`config.mk`:
```
export PLATFORM = asap7
export DESIGN_NAME = fs_seq_sub
export DESIGN_NICKNAME = d
export VERILOG_FILES = /design/src/rtl/fs_seq_sub.sv
export SDC_FILE = /design/constraint.sdc
export NUM_CORES = 1
export LEC_CHECK = 0
export ABC_CLOCK_PERIOD_IN_PS = 565
export BUFFER_PORTS_ARGS = -buffer_cell BUFx2_ASAP7_75t_R
export CORE_UTILIZATION = 53
export CORNER = TC
export DETAILED_ROUTE_END_ITERATION = 10
export PLACE_DENSITY = 0.88
export SLEW_MARGIN = 0
export SYNTH_ARGS = -nofsm -noshare
export SYNTH_HDL_FRONTEND = slang
export SYNTH_SLANG_ARGS = --single-unit
```
`constraint.sdc`:
```
# times in ps, capacitances in fF
create_clock -name clk -period 565 [get_ports clk]
set_clock_uncertainty 15 [all_clocks]
set_input_delay 56.5 -clock clk [delete_from_list [all_inputs] [get_ports clk]]
set_output_delay 56.5 -clock clk [all_outputs]
set_load 0.5 [all_outputs]
```
`src/rtl/fs_seq_sub.sv`:
```
// fs_seq_sub: multi-cycle borrow-chain subtractor, out = a - b - bin.
// Processes CHUNK_WIDTH bits per clock, LS chunk first, with a
// registered borrow between chunks. Valid/ready on both sides.
// Ports:
//   clk, rst_n          clock, async active-low reset
//   in_valid/in_ready   operand handshake (a, b, bin)
//   out_valid/out_ready result handshake (out, bout, zero)
// Optional macro FS_SEQ_SIGNED_FLAGS_EN adds registered outputs
//   ovf (signed overflow) and slt (signed a < b + bin).
module fs_seq_sub #(
    parameter int DATA_WIDTH  = 24,
    parameter int CHUNK_WIDTH = 8
) (
    input  logic                  clk,
    input  logic                  rst_n,
    input  logic                  in_valid,
    output logic                  in_ready,
    input  logic [DATA_WIDTH-1:0] a,
    input  logic [DATA_WIDTH-1:0] b,
    input  logic                  bin,
    output logic                  out_valid,
    input  logic                  out_ready,
    output logic [DATA_WIDTH-1:0] out,
    output logic                  bout,
    output logic                  zero
`ifdef FS_SEQ_SIGNED_FLAGS_EN
    ,
    output logic                  ovf,
    output logic                  slt
`endif
);

    localparam int N     = DATA_WIDTH / CHUNK_WIDTH;
    localparam int CNT_W = (N > 1) ? $clog2(N) : 1;
    localparam logic [CNT_W-1:0] LAST = CNT_W'(N - 1);

    localparam logic [1:0] S_IDLE = 2'd0;
    localparam logic [1:0] S_RUN  = 2'd1;
    localparam logic [1:0] S_DONE = 2'd2;

    generate
        if (DATA_WIDTH % CHUNK_WIDTH != 0) begin : g_bad_cfg
            $error("DATA_WIDTH must be a multiple of CHUNK_WIDTH");
        end
    endgenerate

    logic [1:0]            r_state;
    logic [CNT_W-1:0]      r_cnt;
    logic                  r_borrow;
    logic [DATA_WIDTH-1:0] r_a;
    logic [DATA_WIDTH-1:0] r_b;
    logic [DATA_WIDTH-1:0] r_res;
    logic [DATA_WIDTH-1:0] r_out;
    logic                  r_bout;
    logic                  r_zero;

    logic [CHUNK_WIDTH-1:0] w_a_k;
    logic [CHUNK_WIDTH-1:0] w_b_k;
    logic [CHUNK_WIDTH:0]   w_sub;
    logic [DATA_WIDTH-1:0]  w_res_next;
    logic                   w_last;

    // Chunk selection by constant-index mux keeps every slice static.
    always_comb begin
        w_a_k = '0;
        w_b_k = '0;
        for (int i = 0; i < N; i++) begin
            if (r_cnt == CNT_W'(i)) begin
                w_a_k = r_a[i*CHUNK_WIDTH +: CHUNK_WIDTH];
                w_b_k = r_b[i*CHUNK_WIDTH +: CHUNK_WIDTH];
            end
        end
    end

    // One extra bit: its MSB is the borrow out of this chunk.
    assign w_sub = {1'b0, w_a_k}
                 - {1'b0, w_b_k}
                 - (CHUNK_WIDTH+1)'(r_borrow);

    always_comb begin
        w_res_next = r_res;
        for (int i = 0; i < N; i++) begin
            if (r_cnt == CNT_W'(i)) begin
                w_res_next[i*CHUNK_WIDTH +: CHUNK_WIDTH] =
                    w_sub[CHUNK_WIDTH-1:0];
            end
        end
    end

    assign w_last = (r_cnt == LAST);

`ifdef FS_SEQ_SIGNED_FLAGS_EN
    logic r_ovf;
    logic r_slt;
    logic w_ovf;

    assign w_ovf = (r_a[DATA_WIDTH-1] != r_b[DATA_WIDTH-1])
                 & (w_res_next[DATA_WIDTH-1] != r_a[DATA_WIDTH-1]);

    always_ff @(posedge clk or negedge rst_n) begin
        if (!rst_n) begin
            r_ovf <= 1'b0;
            r_slt <= 1'b0;
        end else if (r_state == S_RUN && w_last) begin
            r_ovf <= w_ovf;
            r_slt <= w_res_next[DATA_WIDTH-1] ^ w_ovf;
        end
    end

    assign ovf = r_ovf;
    assign slt = r_slt;
`endif

    always_ff @(posedge clk or negedge rst_n) begin
        if (!rst_n) begin
            r_state  <= S_IDLE;
            r_cnt    <= '0;
            r_borrow <= 1'b0;
            r_a      <= '0;
            r_b      <= '0;
            r_res    <= '0;
            r_out    <= '0;
            r_bout   <= 1'b0;
            r_zero   <= 1'b0;
        end else begin
            unique case (r_state)
                S_IDLE: begin
                    if (in_valid) begin
                        r_a      <= a;
                        r_b      <= b;
                        r_borrow <= bin;
                        r_cnt    <= '0;
                        r_state  <= S_RUN;
                    end
                end
                S_RUN: begin
                    r_res    <= w_res_next;
                    r_borrow <= w_sub[CHUNK_WIDTH];
                    if (w_last) begin
                        r_cnt   <= '0;
                        r_out   <= w_res_next;
                        r_bout  <= w_sub[CHUNK_WIDTH];
                        r_zero  <= (w_res_next == '0);
                        r_state <= S_DONE;
                    end else begin
                        r_cnt <= r_cnt + CNT_W'(1);
                    end
                end
                S_DONE: begin
                    if (out_ready) begin
                        r_state <= S_IDLE;
                    end
                end
                default: begin
                    r_state <= S_IDLE;
                end
            endcase
        end
    end

    assign in_ready  = (r_state == S_IDLE);
    assign out_valid = (r_state == S_DONE);
    assign out       = r_out;
    assign bout      = r_bout;
    assign zero      = r_zero;

endmodule

```
Word-level counts from Yosys, hierarchy flattened
Cells that the tools add are included.
- bits in registers: 103
- output and inout bits: 28
- word-level logic and storage cells: 45
- add/sub/neg operators: 3
- equality and inequality tests: 7
- multiplexer cells: 18
- reduce and logical (&&, ||, !) cells: 8
- operators with widths (operator ; count):
    $mux W8 ; 9
    $logic_not A24 Y1 ; 1
    $mux W2 ; 5
    $sub A8 B8 Y9 ; 1
    $sub A9 B1 Y9 ; 1
    $pmux W2 S3 ; 1
    $reduce_and A2 Y1 ; 3
    $eq A2 B1 Y1 const B ; 2
    $eq A2 B2 Y1 const B ; 2
    $logic_not A2 Y1 ; 2
    $ne A2 B2 Y1 const B ; 2
    $pmux W2 S2 ; 1
    $reduce_and A3 Y1 ; 1
    $add A2 B1 Y2 const B ; 1
    $ne A2 B1 Y1 const B ; 1
    $pmux W1 S2 ; 1
    $reduce_bool A2 Y1 ; 1
    $mux W1 ; 1

Logic depth before layout (Yosys ltp)
Gate-level depths: netlist of the first run.
- word-level depth: 8
- mapped depth: 18
- depth with buffers taken out: 14

Least setup slack after synthesis of the first run
No wires, ideal clock.
- path type: register to register
- start point: register r_cnt[0]
- end point: register r_zero, in the netlist zero
- data arrival time: 535.4 ps
- required time: 528.0 ps
- setup slack: -7.4 ps
- cell stages (with the launch flop): 17
- cells stage by stage: DFFASRHQNx1 > BUFx6f > BUFx2 > BUFx2 > AND2x2 > AO21x1 > OA21x2 > FAx1 > INVx1 > FAx1 > OR2x2 > FAx1 > AND3x1 > OA211x2 > AND5x1 > AND4x1 > AO32x1
- longest elaborated chain between the ends: 8
- ends and longest elaborated chain (element ; RTL line ; text):
    start: declaration ; 48 ; logic [CNT_W-1:0] r_cnt;
    start signal: assignment ; 146 ; r_cnt <= r_cnt + CNT_W'(1);
    $logic_not A2 Y1 ; 68, 83 ;
    $mux W8 (3 in a row) ; 68 ; if (r_cnt == CNT_W'(i)) begin
    $sub A8 B8 Y9 ; 77 ; - {1'b0, w_b_k}
    $sub A9 B1 Y9 ; 78 ; - (CHUNK_WIDTH+1)'(r_borrow);
    $mux W8 ; 83 ; if (r_cnt == CNT_W'(i)) begin
    $logic_not A24 Y1 ; 143 ; r_zero <= (w_res_next == '0);
    end signal: assignment ; 143 ;
    end: declaration ; 55 ; logic r_zero;
Several ways; a longest one is shown, not always the timed one.
A chain may end at the register's enable or synchronous reset.

Final worst setup path of the first run
- start point: register r_cnt[1]
- end point: register r_zero, in the netlist zero
Same word-level chain as after synthesis.

==> impl_results.md, run 1 <==
* Largest family of logic cells by synthesized area: compound AO/OA/AOI/OAI gates
* Post-route ant nets at 0
* Full die area at slightly above 200 um2
* Crit path max fanout at 8
* Crit path kind: reg -> reg
* Critical path startpoint category: flop
* H-Tree Level Count at 3
* Core Region at 148 um2
* Synth area leader: DFFASRHQNx1
* Wire per inst at about 1.8 um
* Post-route DRC violation count at 0
* Total Wirelength at 1490 um
* Largest stage delay, worst path at 77 ps
* Post-synthesis adder-cell area fraction at 0.00937
* Antenna cells at 0
* Reg clk slew, reported paths at 29 ps
* Hold Path Cell Cnt at 3
* GRT Residual Overflow at 0
* Ys flop type: DFFASRHQNx1
* Vias/cell at about 6.6
* Hold crit path type: in -> reg
* Vias in the first global route at roughly 5300
* Synth unique cells at 41
* Simple-Gate Fraction of Synth Area at 0.199
* Delay-heaviest family, CP: simple AND/OR/NAND/NOR gates
* Xor and xnor area share after synthesis at 0.0222
* DR vias at 5579
* Total GRT Usage at 0.0943
* Fmax at around 1.9 GHz
* Max Cap Viol at 0
* FP Rows at 45
* Sequential fraction of the synthesis area at 0.463
* Critical path's most frequent cell: FAx1
* Maximum root-to-sink buffer count at 2
* Ranking of synthesized cells by area: DFFASRHQNx1 46%, AO21x1 8.8%, NOR2x1 7.5%
* Crit path required time at 597 ps
* Starting Density at 0.535
* Reg2reg setup slack at just under 30 ps
* Worst Path Arrival at between 500 and 600 ps
* Cts bufs inserted at 9
* Slowest stage cell on the critical path: DFFASRHQNx1
* Post-synth top cells: 97 x DFFASRHQNx1, 80 x AO21x1, 68 x NOR2x1, 46 x INVx1, 36 x NAND2x1
* Synth Warn # at 1
* Status: completed
* Setup violations, final at 0
* Post-synthesis compound-gate area fraction at 0.242
* RSZ-0062 raised after global routing: false
* Max Slew Vio Count at 0
* Worst skew pair latency at between 60 and 70 ps
* Layout cell share with drive strength beyond 1 at 0.336
* Die W at about 14 um
* CTS tree: done
* Sum of negative setup slack at 0 ps
* Hold path startpoint: a[15]
* Crit path buf inv count at 2
* I/O pins at 81
* Share of the synthesized area in the top cell type at 0.463
* Largest net degree at the start of global routing at a little under 100
* Pre-Repair DR Iteration Count at 4
* Syn avg cell area at 0.147 um2
* Num Clock Sinks at 97
* Post-synth ARST share at 1.00
* Worst slew pin tran at 220 ps
* Final hold viol count at 0
* Nets at between 800 and 900
* DR iter-0 viols at 200
* Post-DP HPWL at between 1000 and 1500 um
* Crit path time final at between 500 and 600 ps
* Dominant cell by count in the synthesized netlist: DFFASRHQNx1
* Fin crit share at 0.947
* Syn Inst Count at 541
* RePlAce Congestion at 0.599
* RR Startpoint: r_cnt[1]$_DFFE_PN0P_
* Max transition margin at 0.313
* Worst-path cell chain: INVx4 > NAND2x1 > OAI22x1 > FAx1 > INVx1 > FAx1 > OR2x2 > FAx1 > AND3x1 > OA211x2 > AND5x1 > AND4x1 > AO32x1
* Worst Setup End Kind: flop
* Root Buffer Master: BUFx4
* First-pass GRT wire length at 2460 um
* Layout area overhead at 20.5%
* R2R cell count at 13
* Port bufs at 80
* Hold EP: r_a[15]$_DFFE_PN0P_
* Mapped Area at just under 80 um2
* Critical R2R Capture: zero$_DFFE_PN0P_
* Die H at between 10 and 15 um
* Synth Register Bits at 97
-- through the flow --
step	instance area [um2]	util	setup slack [ps]	hold slack, ps	instances
floorplan	83.6	-	0.775	20.3	637
global placement	90.1	0.608	27.9	41.9	782
detailed placement	90.1	0.608	12.5	42.7	782
CTS	95.5	0.644	13.6	7.31	848
global route	95.7	0.645	11.1	4.31	849
finish	95.7	0.645	29.7	7.30	849
-- flip-flops by register name, summed over array words and instances, names as in the netlist --
register	count
r_cnt	2
r_a	24
bout	1
zero	1
r_state	2
r_res	18
out	24
r_borrow	1
r_b	24
-- final cells by class --
class | instances | area, um2
clock buffer | 15 | 1.72
sequential | 97 | 36.8
timing repair buffer | 140 | 10.5
fill | 709 | 52.6
inverter | 48 | 2.19
tie | 97 | 4.24
multi-input combinational | 361 | 37.5
tap | 90 | 2.62
clock inverter | 1 | 0.0729
-- worst max-delay path by stage --
| stage | from | to | slack (ps) | depth (start not counted) |
|---|---|---|---|---|
| 2_1_floorplan | r_cnt[0]$_DFFE_PN0P_ | zero$_DFFE_PN0P_ | 0.8 | 17 |
| 4_1_cts | r_cnt[0]$_DFFE_PN0P_ | zero$_DFFE_PN0P_ | 14 | 13 |
| 6_report | r_cnt[1]$_DFFE_PN0P_ | zero$_DFFE_PN0P_ | 30 | 13 |
| 3_5_place_dp | r_cnt[0]$_DFFE_PN0P_ | zero$_DFFE_PN0P_ | 13 | 13 |
| 3_3_place_gp | r_cnt[0]$_DFFE_PN0P_ | zero$_DFFE_PN0P_ | 28 | 13 |
| 5_1_grt | r_cnt[1]$_DFFE_PN0P_ | zero$_DFFE_PN0P_ | 11 | 13 |
-- cell families (layout without fill, tap and decap cells) --
group,count (synthesis),after routing
AND/OR/NAND/NOR,178,178
flip-flops,97,97
buffers and inverters,82,204
AO/OA/AOI/OAI,168,168
XOR/XNOR,11,11
other,1,97
adder cells (fa/ha/maj),4,4
-- routing by layer --
layer / track usage / wire length [um] / part of all wire
M7: 0 / 0 / 0
M5: 0.0352 / 63 / 0.042
M2: 0.208 / 509 / 0.34
M4: 0.0250 / 151 / 0.10
M6: 0 / 0 / 0
M3: 0.193 / 765 / 0.51
-- cell usage in the layout, fill, tap and decap left out, drive strengths merged, types with 4 or more instances in the layout --
cell / n
BUF: 155
AO21: 80
AND3: 17
OR3: 14
OA211: 7
OA21: 28
DFFASRHQN: 97
OAI22: 4
TIEHI: 97
AOI211: 6
AOI21: 7
NOR2: 68
INV: 49
XNOR2: 8
NAND2: 36
OAI21: 8
AO32: 6
AO211: 10
AND2: 31
-- worst min-delay path: cells and delay by family --
kind / cells / cell delay, ps
compound gates: 1 / 20
buf+inv: 2 / 32
-- repair_timing --
item / CTS / global route
gates resized for setup: 0 / 0
hold buffers: 50 / 0
endpoints found under the hold margin: 53 / 0
endpoints found under the setup margin: 0 / 1
setup buffers: 0 / 1
Power of run 1 is left out: the tool's default activity adds up to more than one toggle a clock period on the data nets, which glitch-free logic cannot reach.
==> run 2, diff against run 1 <==
Settings changed: GPL_ROUTABILITY_DRIVEN set to 0, GPL_TIMING_DRIVEN set to 0.
==> run 2 against run 1 <==
  * Routed wire length grew 11%
  * Fmax decreased by 3.9%
  * First-iteration DRC count decreased by 50%
  * Clock-buffer cell count down 5
  * Flip-flop and latch count did not move
  * Cell count up 4.6%
==> impl_results.md, run 2 (synthesis gave the netlist of run 1 again) <==
* Delay-heaviest family, CP: simple AND/OR/NAND/NOR gates (unchanged)
* Max Slew Vio Count at 0 (unchanged)
* Cts bufs inserted at 9 (unchanged)
* Area of the multi-input gates at 37.6 um2 (was 37.5 um2)
* Port bufs at 80 (unchanged)
* Nets at 849 (was 810)
* CTS tree: done (unchanged)
* Finished Core Util at 0.674 (was 0.645)
* Hold Path Cell Cnt at 3 (unchanged)
* Reg2reg setup slack at 8 ps (was 30 ps)
* Vias in the first global route at 5556 (was 5330)
* Crit path required time at 603 ps (was 597 ps)
* Total GRT Usage at 0.104 (was 0.0943)
* Critical R2R Capture: zero$_DFFE_PN0P_ (unchanged)
* Antenna cells at 0 (unchanged)
* Final worst slack at 7.83 ps (was 29.7 ps)
* CP Depth at 16 (was 13)
* Worst-path cell chain: BUFx6f > BUFx4f > BUFx6f > OR3x1 > OA21x2 > FAx1 > INVx1 > FAx1 > OR2x2 > FAx1 > BUFx3 > AND2x2 > OA211x2 > AND5x1 > AND4x1 > AO32x1 (was INVx4 > NAND2x1 > OAI22x1 > FAx1 > INVx1 > FAx1 > OR2x2 > FAx1 > AND3x1 > OA211x2 > AND5x1 > AND4x1 > AO32x1)
* FP Rows at 45 (unchanged)
* Max transition margin at 0.507 (was 0.313)
* Sequential cell area at 36.8 um2 (unchanged)
* Vias/cell at 6.53 (was 6.57)
* Final hold viol count at 0 (unchanged)
* GRT Residual Overflow at 0 (unchanged)
* Maximum root-to-sink buffer count at 2 (unchanged)
* Setup violations, final at 0 (unchanged)
* Crit path max fanout at 10 (was 8)
* Reg clk slew, reported paths at 30 ps (was 29 ps)
* DR vias at 5796 (was 5579)
* Worst skew pair latency at 68 ps (was 67 ps)
* Place WS at -53.0 ps (was 12.5 ps)
* Core Region at 148 um2 (unchanged)
* Die W at 14.2 um (unchanged)
* H-Tree Level Count at 3 (unchanged)
* Total Wirelength at 1650 um (was 1490 um)
* Fin crit share at 0.986 (was 0.947)
* Status: completed (unchanged)
* Fmax at 1.79 GHz (was 1.87 GHz)
* Full die area at 203 um2 (unchanged)
* Fill cells at 672 (was 709)
* Most frequent cells in the layout: 154 x BUFx2, 97 x DFFASRHQNx1, 97 x TIEHIx1, 80 x AO21x1, 68 x NOR2x1 (was 132 x BUFx2, 97 x DFFASRHQNx1, 97 x TIEHIx1, 80 x AO21x1, 68 x NOR2x1)
* Post-DP HPWL at 1250 um (was 1110 um)
* Wire per inst at 1.86 um (was 1.75 um)
* Crit path kind: reg -> reg (unchanged)
* DR iter-0 viols at 101 (was 200)
* Critical path's most frequent cell: FAx1 (unchanged)
* Crit path from: r_cnt[1]$_DFFE_PN0P_ (unchanged)
* Layout cell share with drive strength beyond 1 at 0.370 (was 0.336)
* Most common cell after layout, fill and taps aside: BUFx2 (unchanged)
* Crit path buf inv count at 5 (was 2)
* Worst Setup End Kind: flop (unchanged)
* Starting Density at 0.535 (unchanged)
* Slowest stage cell on the critical path: DFFASRHQNx1 (unchanged)
* Die H at 14.2 um (unchanged)
* RR Startpoint: r_cnt[1]$_DFFE_PN0P_ (unchanged)
* Post-route ant nets at 0 (unchanged)
* Hold crit path type: in -> reg (unchanged)
* Root Buffer Master: BUFx4 (unchanged)
* Layout area overhead at 25.8% (was 20.5%)
* Pre-Repair DR Iteration Count at 4 (unchanged)
* Largest net degree at the start of global routing at 43 (was 97)
* Critical path startpoint category: flop (unchanged)
* Max Cap Viol at 0 (unchanged)
* Placed instance area at 92.8 um2 (was 90.1 um2)
* Worst hold slack at 5.11 ps (was 7.30 ps)
* Num Clock Sinks at 97 (unchanged)
* R2R cell count at 16 (was 13)
* Worst slew pin tran at 158 ps (was 220 ps)
* Worst Path Arrival at 596 ps (was 567 ps)
* I/O pins at 81 (unchanged)
* Crit path time final at 557 ps (was 535 ps)
* Critical Path End: zero$_DFFE_PN0P_ (unchanged)
* Post-route cell area at 99.9 um2 (was 95.7 um2)
* First-pass GRT wire length at 2620 um (was 2460 um)
* Largest stage delay, worst path at 70 ps (was 77 ps)
* Post-route DRC violation count at 0 (unchanged)
==> run 2: final cells by class <==
cell class              count  share of cell area
multi-input cells         361               0.376
clock buffers              10              0.0112
flip-flops and latches     97               0.368
well taps                  90              0.0263
tie cells                  97              0.0425
inverters                  48              0.0225
clock inverters             6             0.00803
repair buffers            147               0.116
repair inverters            1            0.000876
plain buffers              31              0.0286
==> run 2: worst reg2reg max path, stage by stage, from the launching register on <==
cell	delay (ps)
DFFASRHQNx1	70
BUFx6f	28
BUFx4f	25
BUFx6f	28
OR3x1	31
OA21x2	21
FAx1	22
INVx1	18
FAx1	32
OR2x2	32
FAx1	47
BUFx3	26
AND2x2	23
OA211x2	27
AND5x1	42
AND4x1	33
AO32x1	25
==> run 2: stage by stage <==
| stage | std cells | TNS (ps) |
|---|---|---|
| after global routing | 888 | -2.07 |
| after floorplan | 637 | 0 |
| final | 888 | 0 |
| after CTS | 885 | 0 |
| after global placement | 807 | -60.1 |
| after detailed placement | 809 | -64.5 |
==> run 2: how the worst min path moves through the flow <==
stage	start	end	slack, ps
CTS	b[0]	r_b[0]$_DFFE_PN0P_	4
global placement	r_res[16]$_DFFE_PN0P_	r_res[16]$_DFFE_PN0P_	41
global route	b[0]	r_b[0]$_DFFE_PN0P_	0.3
detailed placement	r_res[17]$_DFFE_PN0P_	r_res[17]$_DFFE_PN0P_	42
finish	b[0]	r_b[0]$_DFFE_PN0P_	5
floorplan	rst_n	bout$_DFFE_PN0P_	20
==> run 2: what timing repair did <==
| action | in CTS | in global routing |
|---|---|---|
| gates resized for setup | 12 | 8 |
| hold endpoints to repair | 66 | 1 |
| setup endpoints to repair | 2 | 1 |
| gates cloned | 0 | 1 |
| setup buffers | 9 | 3 |
| pin swaps | 3 | 5 |
| hold buffers | 52 | 1 |
==> run 2: layer usage <==
layer  global-route usage  vias to the layer above  wire length, um
M5                 0.0358                        0               63
M7                      0                        -                0
M3                  0.229                      412              884
M1                      -                     2227                -
M4                 0.0296                       62              172
M2                  0.210                     3095              533
M6                      0                        0                0
Power of run 2 is left out for the same reason.
